<file path="src/rtl/gb_ppu_pkg.sv">
// Shared Game Boy PPU definitions: mode encoding, LCD geometry, framebuffer sizing.
// The row_base helper forms y*40 with shifts and adds rather than a multiply.
package gb_ppu_pkg;

   typedef enum logic [1:0] {
      H_BLANK = 2'd0,
      V_BLANK = 2'd1,
      SCAN    = 2'd2,
      DRAW    = 2'd3
   } ppu_mode_e;

   localparam int unsigned LCD_W    = 160;
   localparam int unsigned LCD_H    = 144;
   localparam int unsigned FB_BYTES = 5760;
   localparam int unsigned ADDR_W   = 13;
   localparam int unsigned DATA_W   = 8;

   // Byte offset of a framebuffer row: 40 packed bytes per line.
   function automatic logic [ADDR_W-1:0] row_base(input logic [7:0] y);
      logic [ADDR_W-1:0] yw;
      yw = {5'b0, y};
      return (yw << 5) + (yw << 3);
   endfunction

endpackage

</file>
<file path="src/rtl/gb_sync_fifo.sv">
// Synchronous FIFO with a wrap bit on each pointer; a push while full or a pop
// while empty is ignored. Storage is not reset; only the pointers are.
module gb_sync_fifo #(
   parameter int unsigned WIDTH = 21,
   parameter int unsigned DEPTH = 8
) (
   input  logic             clk,
   input  logic             rst,
   input  logic             push,
   input  logic [WIDTH-1:0] push_data,
   input  logic             pop,
   output logic             full,
   output logic             empty,
   output logic [WIDTH-1:0] head
);

   localparam int unsigned AW = $clog2(DEPTH);

   logic [WIDTH-1:0] mem [DEPTH];
   logic [AW:0]      wptr;
   logic [AW:0]      rptr;
   logic             do_push;
   logic             do_pop;

   always_comb begin
      empty   = (wptr == rptr);
      full    = (wptr[AW] != rptr[AW]) && (wptr[AW-1:0] == rptr[AW-1:0]);
      do_push = push && !full;
      do_pop  = pop && !empty;
      head    = mem[rptr[AW-1:0]];
   end

   always_ff @(posedge clk) begin
      if (do_push) begin
         mem[wptr[AW-1:0]] <= push_data;
      end
   end

   always_ff @(posedge clk) begin
      if (rst) begin
         wptr <= '0;
         rptr <= '0;
      end else begin
         if (do_push) begin
            wptr <= wptr + (AW+1)'(1);
         end
         if (do_pop) begin
            rptr <= rptr + (AW+1)'(1);
         end
      end
   end

endmodule

</file>
<file path="src/rtl/gb_lcd_sink.sv">
// PPU pixel sink: palette-maps 2-bit pixels, packs four per byte and queues
// {address, byte} writes to the framebuffer behind a ready/valid port.
module gb_lcd_sink
   import gb_ppu_pkg::*;
#(
   parameter int unsigned H_PIXELS   = LCD_W,
   parameter int unsigned V_LINES    = LCD_H,
   parameter int unsigned FIFO_DEPTH = 8
) (
   input  logic              clk,
   input  logic              rst,
   input  logic              lcd_en,
   input  logic [1:0]        ppu_mode,
   input  logic [1:0]        px_in,
   input  logic              px_valid,
   input  logic [7:0]        bgp,
   output logic [ADDR_W-1:0] fb_addr,
   output logic [DATA_W-1:0] fb_data,
   output logic              fb_wr,
   input  logic              fb_ready,
   output logic              frame_done,
   output logic              overflow
);

   localparam int unsigned ENTRY_W = ADDR_W + DATA_W;
   localparam logic [7:0]  X_END   = 8'(H_PIXELS);
   localparam logic [7:0]  Y_END   = 8'(V_LINES);

   ppu_mode_e           mode;
   ppu_mode_e           prev_mode;
   logic [7:0]          x;
   logic [7:0]          y;
   logic [7:0]          pack;
   logic [1:0]          cnt;

   logic                px_live;
   logic                accept;
   logic                px_drop;
   logic [1:0]          shade;
   logic [7:0]          pack_nx;
   logic [1:0]          cnt_nx;
   logic                group_done;
   logic                line_end;
   logic                vb_entry;
   logic                frame_end;
   logic [7:0]          y_inc;
   logic                push;
   logic [DATA_W-1:0]   push_byte;
   logic [ADDR_W-1:0]   push_addr;

   logic                fifo_full;
   logic                fifo_empty;
   logic [ENTRY_W-1:0]  fifo_head;

   always_comb begin
      mode       = ppu_mode_e'(ppu_mode);
      px_live    = px_valid && lcd_en;
      accept     = px_live && (x < X_END);
      px_drop    = px_live && !(x < X_END);
      shade      = bgp[{px_in, 1'b0} +: 2];
      pack_nx    = accept ? {pack[5:0], shade} : pack;
      cnt_nx     = cnt + {1'b0, accept};
      group_done = accept && (cnt == 2'd3);
      line_end   = lcd_en && (prev_mode == DRAW) && (mode == H_BLANK);
      vb_entry   = (prev_mode != V_BLANK) && (mode == V_BLANK);
      y_inc      = y + 8'd1;
      frame_end  = lcd_en && ((line_end && (y_inc == Y_END)) || (vb_entry && (y != 8'd0)));
      // A flush coinciding with a completed group leaves cnt_nx at 0, so it
      // collapses into the single group push.
      push       = group_done || (line_end && (cnt_nx != 2'd0));
      // x still indexes the current group here: it is 4k+cnt before increment.
      push_addr  = row_base(y) + {5'b0, 2'b0, x[7:2]};
      case (cnt_nx)
         2'd1:    push_byte = {pack_nx[1:0], 6'b0};
         2'd2:    push_byte = {pack_nx[3:0], 4'b0};
         2'd3:    push_byte = {pack_nx[5:0], 2'b0};
         default: push_byte = pack_nx;
      endcase
   end

   always_ff @(posedge clk) begin
      if (rst) begin
         prev_mode  <= H_BLANK;
         x          <= '0;
         y          <= '0;
         pack       <= '0;
         cnt        <= '0;
         frame_done <= 1'b0;
         overflow   <= 1'b0;
      end else begin
         prev_mode <= mode;
         if (px_drop || (push && fifo_full)) begin
            overflow <= 1'b1;
         end
         if (!lcd_en) begin
            x          <= '0;
            y          <= '0;
            pack       <= '0;
            cnt        <= '0;
            frame_done <= 1'b0;
         end else begin
            frame_done <= frame_end;
            if (line_end) begin
               x    <= '0;
               cnt  <= '0;
               pack <= '0;
               y    <= frame_end ? 8'd0 : y_inc;
            end else begin
               x    <= x + {7'b0, accept};
               cnt  <= cnt_nx;
               pack <= pack_nx;
               if (frame_end) begin
                  y <= '0;
               end
            end
         end
      end
   end

   gb_sync_fifo #(
      .WIDTH (ENTRY_W),
      .DEPTH (FIFO_DEPTH)
   ) u_fifo (
      .clk       (clk),
      .rst       (rst),
      .push      (push),
      .push_data ({push_addr, push_byte}),
      .pop       (fb_wr && fb_ready),
      .full      (fifo_full),
      .empty     (fifo_empty),
      .head      (fifo_head)
   );

   // Head is masked while empty so the write port reads as zero out of reset.
   always_comb begin
      fb_wr   = !fifo_empty;
      fb_addr = fifo_empty ? '0 : fifo_head[ENTRY_W-1:DATA_W];
      fb_data = fifo_empty ? '0 : fifo_head[DATA_W-1:0];
   end

endmodule

</file>
<file path="config.mk">
export PLATFORM = ihp-sg13g2
export DESIGN_NAME = gb_lcd_sink
export DESIGN_NICKNAME = d
export VERILOG_FILES = /design/src/rtl/gb_ppu_pkg.sv /design/src/rtl/gb_sync_fifo.sv /design/src/rtl/gb_lcd_sink.sv
export SDC_FILE = /design/constraint.sdc
export NUM_CORES = 1
export LEC_CHECK = 0
export BUFFER_PORTS_ARGS = -buffer_cell sg13g2_buf_2
export CAP_MARGIN = 10
export CORE_UTILIZATION = 46
export DETAILED_ROUTE_END_ITERATION = 12
export GPL_TIMING_DRIVEN = 0
export SYNTH_ARGS = -nofsm -noshare
export SYNTH_HDL_FRONTEND = slang
export SYNTH_SLANG_ARGS = --single-unit
</file>
<file path="constraint.sdc">
create_clock -name clk -period 2.8 [get_ports clk]
set_input_delay 0.42 -clock clk [delete_from_list [all_inputs] [get_ports clk]]
set_output_delay 0.42 -clock clk [all_outputs]
set_load 0.01 [all_outputs]
</file>
==> results of run 1 <==
-- metrics by stage --
step	total power, mW	hold slack, ns	instance area [µm²]	setup slack, ns
final	6.66	0.271	24200	0.130
after global routing	6.81	0.242	24200	-0.0141
after CTS	6.68	0.255	24200	0.0975
after detailed placement	4.18	0.276	22800	0.0116
after global placement	4.18	0.271	22200	0.484
after floorplan	4.15	0.262	21900	1.09
-- metal layers --
metal | share of wire (%) | routed length (µm)
Metal2 | 51 | 21500
Metal3 | 45 | 19000
Metal4 | 3.7 | 1560
Metal5 | 0.036 | 15
-- logic make-up (layout without fill, tap and decap cells) --
group,count (synthesis),after routing,synth area share [%]
buf+inv,124,271,4.91
other cells,1,209,0.0356
simple gates,383,383,16.1
xor+xnor,39,39,2.78
flops,209,209,50.3
compound gates,181,181,8.60
mux,144,144,17.3
-- power by group --
part           total [mW]  switching (mW)  internal [mW]
combinational      0.0949          0.0661         0.0286
clock                2.51           0.883           1.63
sequential           4.05         0.00254           4.05
-- timing repair --
item                       CTS  global route
setup endpoints to repair    0            17
hold endpoints to repair     0             0
resized for setup            0             3
-- cell usage in the layout, fill, tap and decap left out, drive strengths merged, types with 32 or more instances in the layout --
master / n
nand4: 32
nand2: 114
tiehi: 209
dfrbpq: 209
mux4: 46
nand3: 42
buf: 256
nor2b: 35
nor2: 99
mux2: 98
a21oi: 72
o21ai: 83
-- how the worst max path moves through the flow --
stage | startpoint | end | slack, ns | cells past startpoint
after CTS | x[5] | u_fifo.mem[3][7] | 0.1 | 14
after global placement | ppu_mode[1] | u_fifo.mem[3][0] | 0.48 | 10
final | x[5] | u_fifo.mem[2][15] | 0.13 | 14
after global routing | x[5] | u_fifo.mem[2][2] | -0.01 | 14
after floorplan | ppu_mode[1] | u_fifo.mem[1][13] | 1.09 | 9
after detailed placement | ppu_mode[1] | u_fifo.mem[3][7] | 0.01 | 13
-- worst max-delay path: stages (launching register included) --
cell	delay, ns
dfrbpq_1	0.18
buf_8	0.08
buf_1	0.14
o21ai_1	0.11
buf_2	0.12
a21oi_1	0.16
nand2b_1	0.16
buf_2	0.10
buf_1	0.14
buf_4	0.11
buf_1	0.16
a21oi_1	0.35
buf_2	0.22
buf_1	0.28
mux2_1	0.23
-- cell usage after synthesis, drive strengths merged (2+ instances only) --
cell type / count / share of area, %
dfrbpq: 209 / 50
nand2: 114 / 4.1
buf: 110 / 4.5
nor2: 99 / 3.5
mux2: 98 / 8.7
o21ai: 83 / 3.7
a21oi: 72 / 3.3
mux4: 46 / 8.6
nand3: 42 / 1.9
nor2b: 35 / 1.6
nand4: 32 / 1.7
xnor2: 26 / 1.9
nor3: 18 / 0.91
a21o: 14 / 0.87
inv: 14 / 0.39
nor4: 13 / 0.80
xor2: 13 / 0.93
a22oi: 8 / 0.43
and2: 8 / 0.36
nand2b: 7 / 0.31
a221oi: 4 / 0.29
or2: 4 / 0.18
and4: 3 / 0.21
or3: 3 / 0.19
or4: 3 / 0.21
and3: 2 / 0.12
-- state kept, by name, summed over array words and instances (netlist names), named ones only --
| signal | count |
|---|---|
| u_fifo.wptr | 4 |
| x | 8 |
| u_fifo.mem | 168 |
| y | 8 |
| prev_mode | 2 |
| overflow | 1 |
| cnt | 2 |
| u_fifo.rptr | 4 |
| pack | 8 |
| frame_done | 1 |
-- area by class of cell --
type | count | share of cell area [%]
Tie cell | 209 | 6.26
Clock inverter | 1 | 0.0225
Multi-Input combinational cell | 747 | 37.7
Buffer | 110 | 3.80
Inverter | 14 | 0.330
Timing Repair Buffer | 112 | 3.66
Sequential cell | 209 | 42.3
Clock buffer | 34 | 5.92
==> flow_metrics.py, run 1 <==
metrics = {
    "global_route": {
        "grt_max_degree": 9,
        "grt-busiest-layer": "Metal2",
        "gr-total-overflow": 0,
        "grt_usage_pct": 9.22,
        "antenna_found_initial": 0,
        "grt_util_metal3_pct": 14.9,
        "grt_pass1_vias": 9148,
        "grtUsagemetal2_pct": 22.5,
        "grt.metal4_usage_pct": 0.323,
        "grt_pass1_wl_mm": 64.6,
    },
    "floorplan": {
        "nWellTaps": 0,
        "chipWidth_um": 245,
        "num_rows": 55,
        "die_h_um": 245,
        "start_util_pct": 46.7,
        "ios": 41,
        "placeableCoreArea_mm2": 0.0436,
        "die-area_mm2": 0.0602,
    },
    "job": {
        "drv_cap": 0,
    },
    "power_and_ir_drop": {
        "power_density_mw_per_mm2": 275,
        "vdd_drop_max_mv": 3.42,
        "p_leak_nw": 1350,
    },
    "logic_synthesis": {
        "yosys_register_bits": 209,
        "synth_seq_area_share_pct": 50.3,
        "syn_inst": 1081,
        "yosysWarnings": 1,
        "syn_avg_cell_area_um2": 18.8,
        "synthFlopType": "dfrbpq_1",
        "synth_area_mm2": 0.0204,
        "synth.distinct_cells": 37,
    },
    "cts": {
        "cts_inserted_buffers": 32,
        "clock_latency_ns": 0.31,
        "htree_levels": 2,
        "postCtsSetupBuffers": 0,
        "clk_pin_slew_worst_paths_ns": 0.03,
        "clock-sinks": 209,
        "cts_buffer_depth": 3,
        "ctsHoldBuffers": 0,
        "cts_tree": "done",
        "root_buffer": "buf_8",
    },
    "critical_path": {
        "r2r-end": "u_fifo.mem[2][15]",
        "reg2reg_from": "x[5]",
        "worstPathMaxFanout": 8,
        "end_kind": "register",
        "crit_arrival_ns": 2.85,
        "required_ns": 2.98,
        "worstSetupStartpointType": "register",
        "r2r_cells": 14,
        "critPathKind": "reg -> reg",
        "ff2ff_setup_slack_ns": 0.13,
    },
    "layout": {
        "layout-drive-gt1-share_pct": 8.01,
        "fin_util_pct": 55.5,
        "seq_area_mm2": 0.0102,
        "syn_to_final_growth_pct": 18.9,
        "fill_cells": 2318,
        "multiInputGateArea_mm2": 0.00913,
        "nNetsFinal": 1452,
        "antenna_cells": 0,
        "stdcell_count": 1436,
    },
    "worst_hold_path": {
        "hold_end": "u_fifo.wptr[2]",
        "min-delay-path-class": "in -> reg",
        "min_path_cells": 2,
        "min-delay-start": "rst",
    },
    "routing": {
        "antenna_left": 0,
        "drt-pass1-iter-count": 7,
        "drt_wl_total_mm": 42.2,
        "vias_per_cell": 6.01,
        "vias": 8632,
        "drt-initial-drc-count": 482,
        "wl_per_cell_um": 29.4,
        "drcViolationCount": 0,
    },
    "sta": {
        "finClkSkew_ns": 0.0139,
        "drv_slew": 0,
        "fmax_mhz": 375,
        "hold_viol": 0,
        "finalSetupViolCount": 0,
        "relSlewSlack_pct": 75.8,
        "period_needed_ns": 2.67,
        "fin_crit_sh_pct": 95.3,
        "tightestPinTransition_ns": 0.607,
        "fin_tns_setup_ns": 0,
        "drv_fanout": 0,
    },
    "placement": {
        "gp_congestion": 0.470,
        "portBuffers": 40,
        "dpl.cell_count": 1401,
        "dp_hpwl_mm": 32.3,
    },
    "outcome": {
        "status": "finished, final reports clean",
    },
}
Power figures use the tool's default switching activity.
==> run 2, diff against run 1 <==
--- a/config.mk
+++ b/config.mk
@@ -8,8 +8,10 @@
 export BUFFER_PORTS_ARGS = -buffer_cell sg13g2_buf_2
 export CAP_MARGIN = 10
 export CORE_UTILIZATION = 46
+export CTS_CLUSTER_DIAMETER = 200
 export DETAILED_ROUTE_END_ITERATION = 12
 export GPL_TIMING_DRIVEN = 0
+export PLACE_DENSITY_LB_ADDON = 0.12
 export SYNTH_ARGS = -nofsm -noshare
 export SYNTH_HDL_FRONTEND = slang
 export SYNTH_SLANG_ARGS = --single-unit
==> run 2 against run 1 <==
First-iteration DRC count down 6.2%. Core utilization barely moved. Total power up 0.13%. Worst setup slack gained 0.068 ns. Global-route usage shrank 0.066 points. Largest power group unchanged. Clock power barely moved. Flip-flop and latch count did not move. Largest cell class unchanged. Sequential power is essentially flat. Routed wire length grew 0.53%. Combinational power about the same.
==> flow_metrics.py, run 2 (synthesis gave the netlist of run 1 again) <==
metrics = {
    "power_and_ir_drop": {
        "power_density_mw_per_mm2": 275,
        "p_leak_nw": 1340,
        "vdd_drop_max_mv": 6.47,
    },
    "routing": {
        "drcViolationCount": 0,
        "wl_per_cell_um": 29.5,
        "vias": 8677,
        "drt-pass1-iter-count": 4,
        "drt-initial-drc-count": 452,
        "antenna_left": 0,
        "drt_wl_total_mm": 42.4,
        "vias_per_cell": 6.04,
    },
    "global_route": {
        "grt_max_degree": 9,
        "gr-total-overflow": 0,
        "antenna_found_initial": 0,
        "grt_pass1_wl_mm": 64.0,
        "grt_usage_pct": 9.15,
        "grt_pass1_vias": 8903,
    },
    "floorplan": {
        "start_util_pct": 46.7,
        "nWellTaps": 0,
        "chipWidth_um": 245,
        "die_h_um": 245,
        "ios": 41,
        "num_rows": 55,
        "placeableCoreArea_mm2": 0.0436,
        "die-area_mm2": 0.0602,
    },
    "layout": {
        "largest_reg_flops": 168,
        "nNetsFinal": 1452,
        "seq_area_mm2": 0.0102,
        "most-common-layout-cells": "dfrbpq_1 (209), tiehi (209), buf_1 (157)",
        "layout-drive-gt1-share_pct": 8.15,
        "antenna_cells": 0,
        "fill_cells": 2336,
        "syn_to_final_growth_pct": 19.0,
        "multiInputGateArea_mm2": 0.00915,
        "final_cell_area_mm2": 0.0242,
    },
    "placement": {
        "pre_cts_ws_ns": -0.00466,
        "gp_congestion": 0.494,
        "dp_hpwl_mm": 32.7,
        "dpl_cell_area_mm2": 0.0228,
        "portBuffers": 40,
    },
    "critical_path": {
        "crit_top_cell": "buf_1",
        "worstPathMaxFanout": 8,
        "critPathKind": "reg -> reg",
        "worstSetupStartpointType": "register",
        "critPathSlowestCell": "buf_1",
        "cp_cell_sequence": "buf_8 > buf_1 > o21ai_1 > buf_2 > a21oi_1 > nand2b_1 > buf_2 > buf_1 > buf_4 > buf_1 > a21oi_2 > buf_2 > buf_1 > mux2_1",
        "critPathTopFamily": "buffers and inverters",
        "end_kind": "register",
        "max_stage_delay_ns": 0.31,
        "cp_num_buf_inv": 9,
        "crit_arrival_ns": 2.78,
        "required_ns": 2.98,
    },
    "cts": {
        "root_buffer": "buf_8",
        "clk_pin_slew_worst_paths_ns": 0.03,
        "cts_inserted_buffers": 32,
        "cts_tree": "done",
        "clock_latency_ns": 0.31,
        "cts_buffer_depth": 3,
        "clock-sinks": 209,
        "ctsHoldBuffers": 0,
        "htree_levels": 2,
    },
    "sta": {
        "finalSetupViolCount": 0,
        "tightestPinTransition_ns": 0.654,
        "fmax_mhz": 384,
        "fin_crit_sh_pct": 92.9,
        "relSlewSlack_pct": 73.9,
        "hold_viol": 0,
        "drv_fanout": 0,
        "rsz0062_at_grt": "no",
        "drv_slew": 0,
        "layout_setup_ws_ns": 0.199,
        "finClkSkew_ns": 0.0196,
        "period_needed_ns": 2.60,
    },
    "worst_hold_path": {
        "min-delay-path-class": "in -> reg",
    },
    "outcome": {
        "status": "finished, final reports clean",
    },
    "job": {
        "drv_cap": 0,
    },
}
==> run 2: area by class of cell <==
type / count / share of cell area [%]
plain buffers: 110 / 3.80
clock buffers: 34 / 5.92
clock inverters: 1 / 0.0225
inverters: 14 / 0.330
multi-input cells: 747 / 37.8
flip-flops and latches: 209 / 42.3
tie cells: 209 / 6.26
repair buffers: 112 / 3.65
==> run 2: timing repair <==
item,4_1_cts,5_1_grt
setup buffers,0,0
endpoints found under the setup margin,0,29
resized for setup,0,5
==> run 2: final timing paths <==
| kind | from | endpoint | slack, ns | depth (start not counted) |
|---|---|---|---|---|
| setup / recovery | x[5] | u_fifo.mem[3][13] | 0.20 | 14 |
| hold / removal | rst | u_fifo.wptr[2] | 0.27 | 2 |
| setup reg to reg | x[5] | u_fifo.mem[3][13] | 0.20 | 14 |
| hold reg to reg | u_fifo.mem[6][3] | u_fifo.mem[6][3] | 0.28 | 2 |
==> run 2: per-layer routing <==
layer	vias to the layer above	global-route usage (%)	wire length, µm
Metal2	3965	22.0	21500
Metal4	0	0.151	1280
Metal3	196	15.2	19600
Metal1	4516	-	-
Metal5	-	0	0
==> run 2: per-stage QoR <==
step | power (mW) | utilization, % | TNS, ns | hold WS [ns] | cells
6_report | 6.67 | 55.6 | 0 | 0.273 | 1436
2_1_floorplan | 4.15 | - | 0 | 0.262 | 1289
3_3_place_gp | 4.18 | 51.0 | 0 | 0.272 | 1329
5_1_grt | 6.81 | 55.6 | 0 | 0.242 | 1436
4_1_cts | 6.69 | 55.5 | 0 | 0.253 | 1436
3_5_place_dp | 4.18 | 52.2 | -0.0158 | 0.276 | 1401
==> run 2: report_power, final <==
group	total (mW)	internal (mW)	switching [mW]
Combinational	0.0949	0.0286	0.0661
Clock	2.52	1.63	0.892
Sequential	4.05	4.05	0.00228
Total	6.67	5.71	0.961
==> run 3, diff against run 2 <==
--- a/config.mk
+++ b/config.mk
@@ -10,7 +10,6 @@
 export CORE_UTILIZATION = 46
 export CTS_CLUSTER_DIAMETER = 200
 export DETAILED_ROUTE_END_ITERATION = 12
-export GPL_TIMING_DRIVEN = 0
 export PLACE_DENSITY_LB_ADDON = 0.12
 export SYNTH_ARGS = -nofsm -noshare
 export SYNTH_HDL_FRONTEND = slang
==> run 3 against run 2 <==
Clock skew shrank 0.012 ns. Core utilization fell by 1.7 points. Total power down 0.34%. Via count fell by 4.6%. Maximum frequency increased by 15%.
==> flow_metrics.py, run 3 (synthesis gave the netlist of run 1 again) <==
metrics = {
    "global_route": {
        "grt_max_degree": 9,
        "grt_pass1_wl_mm": 59.4,
        "grt_pass1_vias": 8701,
        "grt_usage_pct": 8.31,
        "gr-total-overflow": 0,
        "antenna_found_initial": 0,
    },
    "cts": {
        "cts_buffer_depth": 3,
        "htree_levels": 2,
        "clock-sinks": 209,
        "clk_pin_slew_worst_paths_ns": 0.03,
        "cts_tree": "done",
        "ctsHoldBuffers": 0,
        "root_buffer": "buf_8",
        "clock_latency_ns": 0.30,
        "cts_resized": 0,
        "postCtsSetupBuffers": 0,
        "cts_inserted_buffers": 32,
    },
    "floorplan": {
        "start_util_pct": 46.7,
        "placeableCoreArea_mm2": 0.0436,
        "chipWidth_um": 245,
        "num_rows": 55,
        "ios": 41,
        "nWellTaps": 0,
        "die-area_mm2": 0.0602,
        "die_h_um": 245,
    },
    "sta": {
        "finalSetupViolCount": 0,
        "rsz0062_at_grt": "no",
        "fmax_mhz": 440,
        "fin_tns_setup_ns": 0,
        "tightestPinTransition_ns": 0.707,
        "relSlewSlack_pct": 71.8,
        "fin_crit_sh_pct": 81.1,
        "finClkSkew_ns": 0.00814,
        "drv_fanout": 0,
        "drv_slew": 0,
        "period_needed_ns": 2.27,
        "hold_viol": 0,
    },
    "placement": {
        "gp_congestion": 0.514,
        "portBuffers": 40,
        "dp_hpwl_mm": 29.2,
        "dpl.cell_count": 1318,
        "dpl_cell_area_mm2": 0.0221,
    },
    "layout": {
        "most-common-layout-cells": "dfrbpq_1 (209), tiehi (209), nand2_1 (113)",
        "syn_to_final_growth_pct": 15.4,
        "fin_util_pct": 53.9,
        "stdcell_count": 1353,
        "multiInputGateArea_mm2": 0.00912,
        "fill_cells": 2375,
        "layout-drive-gt1-share_pct": 7.10,
        "largest_reg_flops": 168,
        "antenna_cells": 0,
        "seq_area_mm2": 0.0102,
        "final_cell_area_mm2": 0.0235,
        "nNetsFinal": 1369,
    },
    "critical_path": {
        "critPathTopFamily": "compound AO/OA/AOI/OAI gates",
        "critPathSlowestCell": "a21oi_1",
        "max_stage_delay_ns": 0.50,
        "cp_num_buf_inv": 2,
        "cp_cell_sequence": "o21ai_1 > a21oi_1 > nand2b_1 > buf_1 > a21oi_1 > buf_2 > mux2_1",
        "required_ns": 2.98,
        "end_kind": "register",
        "worstPathMaxFanout": 8,
        "startpoint": "x[6]",
        "critPathKind": "reg -> reg",
        "worstSetupStartpointType": "register",
        "crit_top_cell": "a21oi_1",
        "reg2reg_from": "x[6]",
        "crit_arrival_ns": 2.45,
    },
    "power_and_ir_drop": {
        "share_comb_of_total_power_pct": 1.3,
        "pwr-share-clk_pct": 37.6,
        "intPower_mw": 5.70,
        "p_leak_nw": 1370,
        "vdd_drop_max_mv": 6.05,
        "swShare_pct": 14.1,
        "seq_power_share_pct": 61.0,
        "power_density_mw_per_mm2": 283,
        "power_switching_uw": 940,
    },
    "routing": {
        "drt-initial-drc-count": 438,
        "vias_per_cell": 6.12,
        "antenna_left": 0,
        "drt_wl_total_mm": 38.1,
        "wl_per_cell_um": 28.2,
        "drt-pass1-iter-count": 4,
        "drcViolationCount": 0,
        "vias": 8278,
    },
    "outcome": {
        "status": "finished, final reports clean",
    },
    "job": {
        "drv_cap": 0,
    },
    "worst_hold_path": {
        "min-delay-path-class": "in -> reg",
        "min-delay-start": "rst",
    },
}
==> run 3: layer usage <==
| layer | share of wire [%] | vias to the layer above | GRT usage [%] | routed length (µm) |
|---|---|---|---|---|
| Metal4 | 3.0 | 0 | 0 | 1150 |
| Metal5 | 0 | - | 0 | 0 |
| Metal2 | 50 | 3830 | 19.5 | 18900 |
| Metal1 | - | 4338 | - | - |
| Metal3 | 47 | 110 | 14.2 | 18100 |
==> run 3: power by group through the flow <==
stage	Combinational (mW)	Clock (mW)	Sequential [mW]
after floorplan	0.0655	0	4.09
after global placement	0.0849	0	4.09
after detailed placement	0.0855	0	4.09
after CTS	0.0857	2.53	4.05
after global routing	0.103	2.64	4.05
final	0.0894	2.50	4.05
==> run 3: cell type report <==
cell class                 count  share of cell area [%]
clock buffer                  34                    6.10
sequential                   209                    43.6
timing repair buffer         139                    4.73
tie                          209                    6.45
inverter                      14                   0.340
multi-input combinational    747                    38.8
clock inverter                 1                  0.0232
==> run 3: through the flow <==
step,power [mW],hold slack [ns],worst slack (ns)
floorplan,4.15,0.262,1.09
global placement,4.17,0.271,0.565
detailed placement,4.17,0.278,0.516
CTS,6.67,0.262,0.552
global route,6.80,0.237,0.442
finish,6.65,0.277,0.529
==> run 3: path summary, 6_finish.rpt <==
check / end / slack [ns] / depth (start not counted)
hold / removal: prev_mode[1] / 0.28 / 2
setup / recovery: u_fifo.mem[4][0] / 0.53 / 7
hold reg to reg: u_fifo.mem[3][3] / 0.28 / 2
setup reg to reg: u_fifo.mem[4][0] / 0.53 / 7
==> run 3: worst reg2reg max path: stages (launching register included) <==
cell	delay, ns
dfrbpq_1	0.26
o21ai_1	0.23
a21oi_1	0.25
nand2b_1	0.28
buf_1	0.17
a21oi_1	0.50
buf_2	0.28
mux2_1	0.18
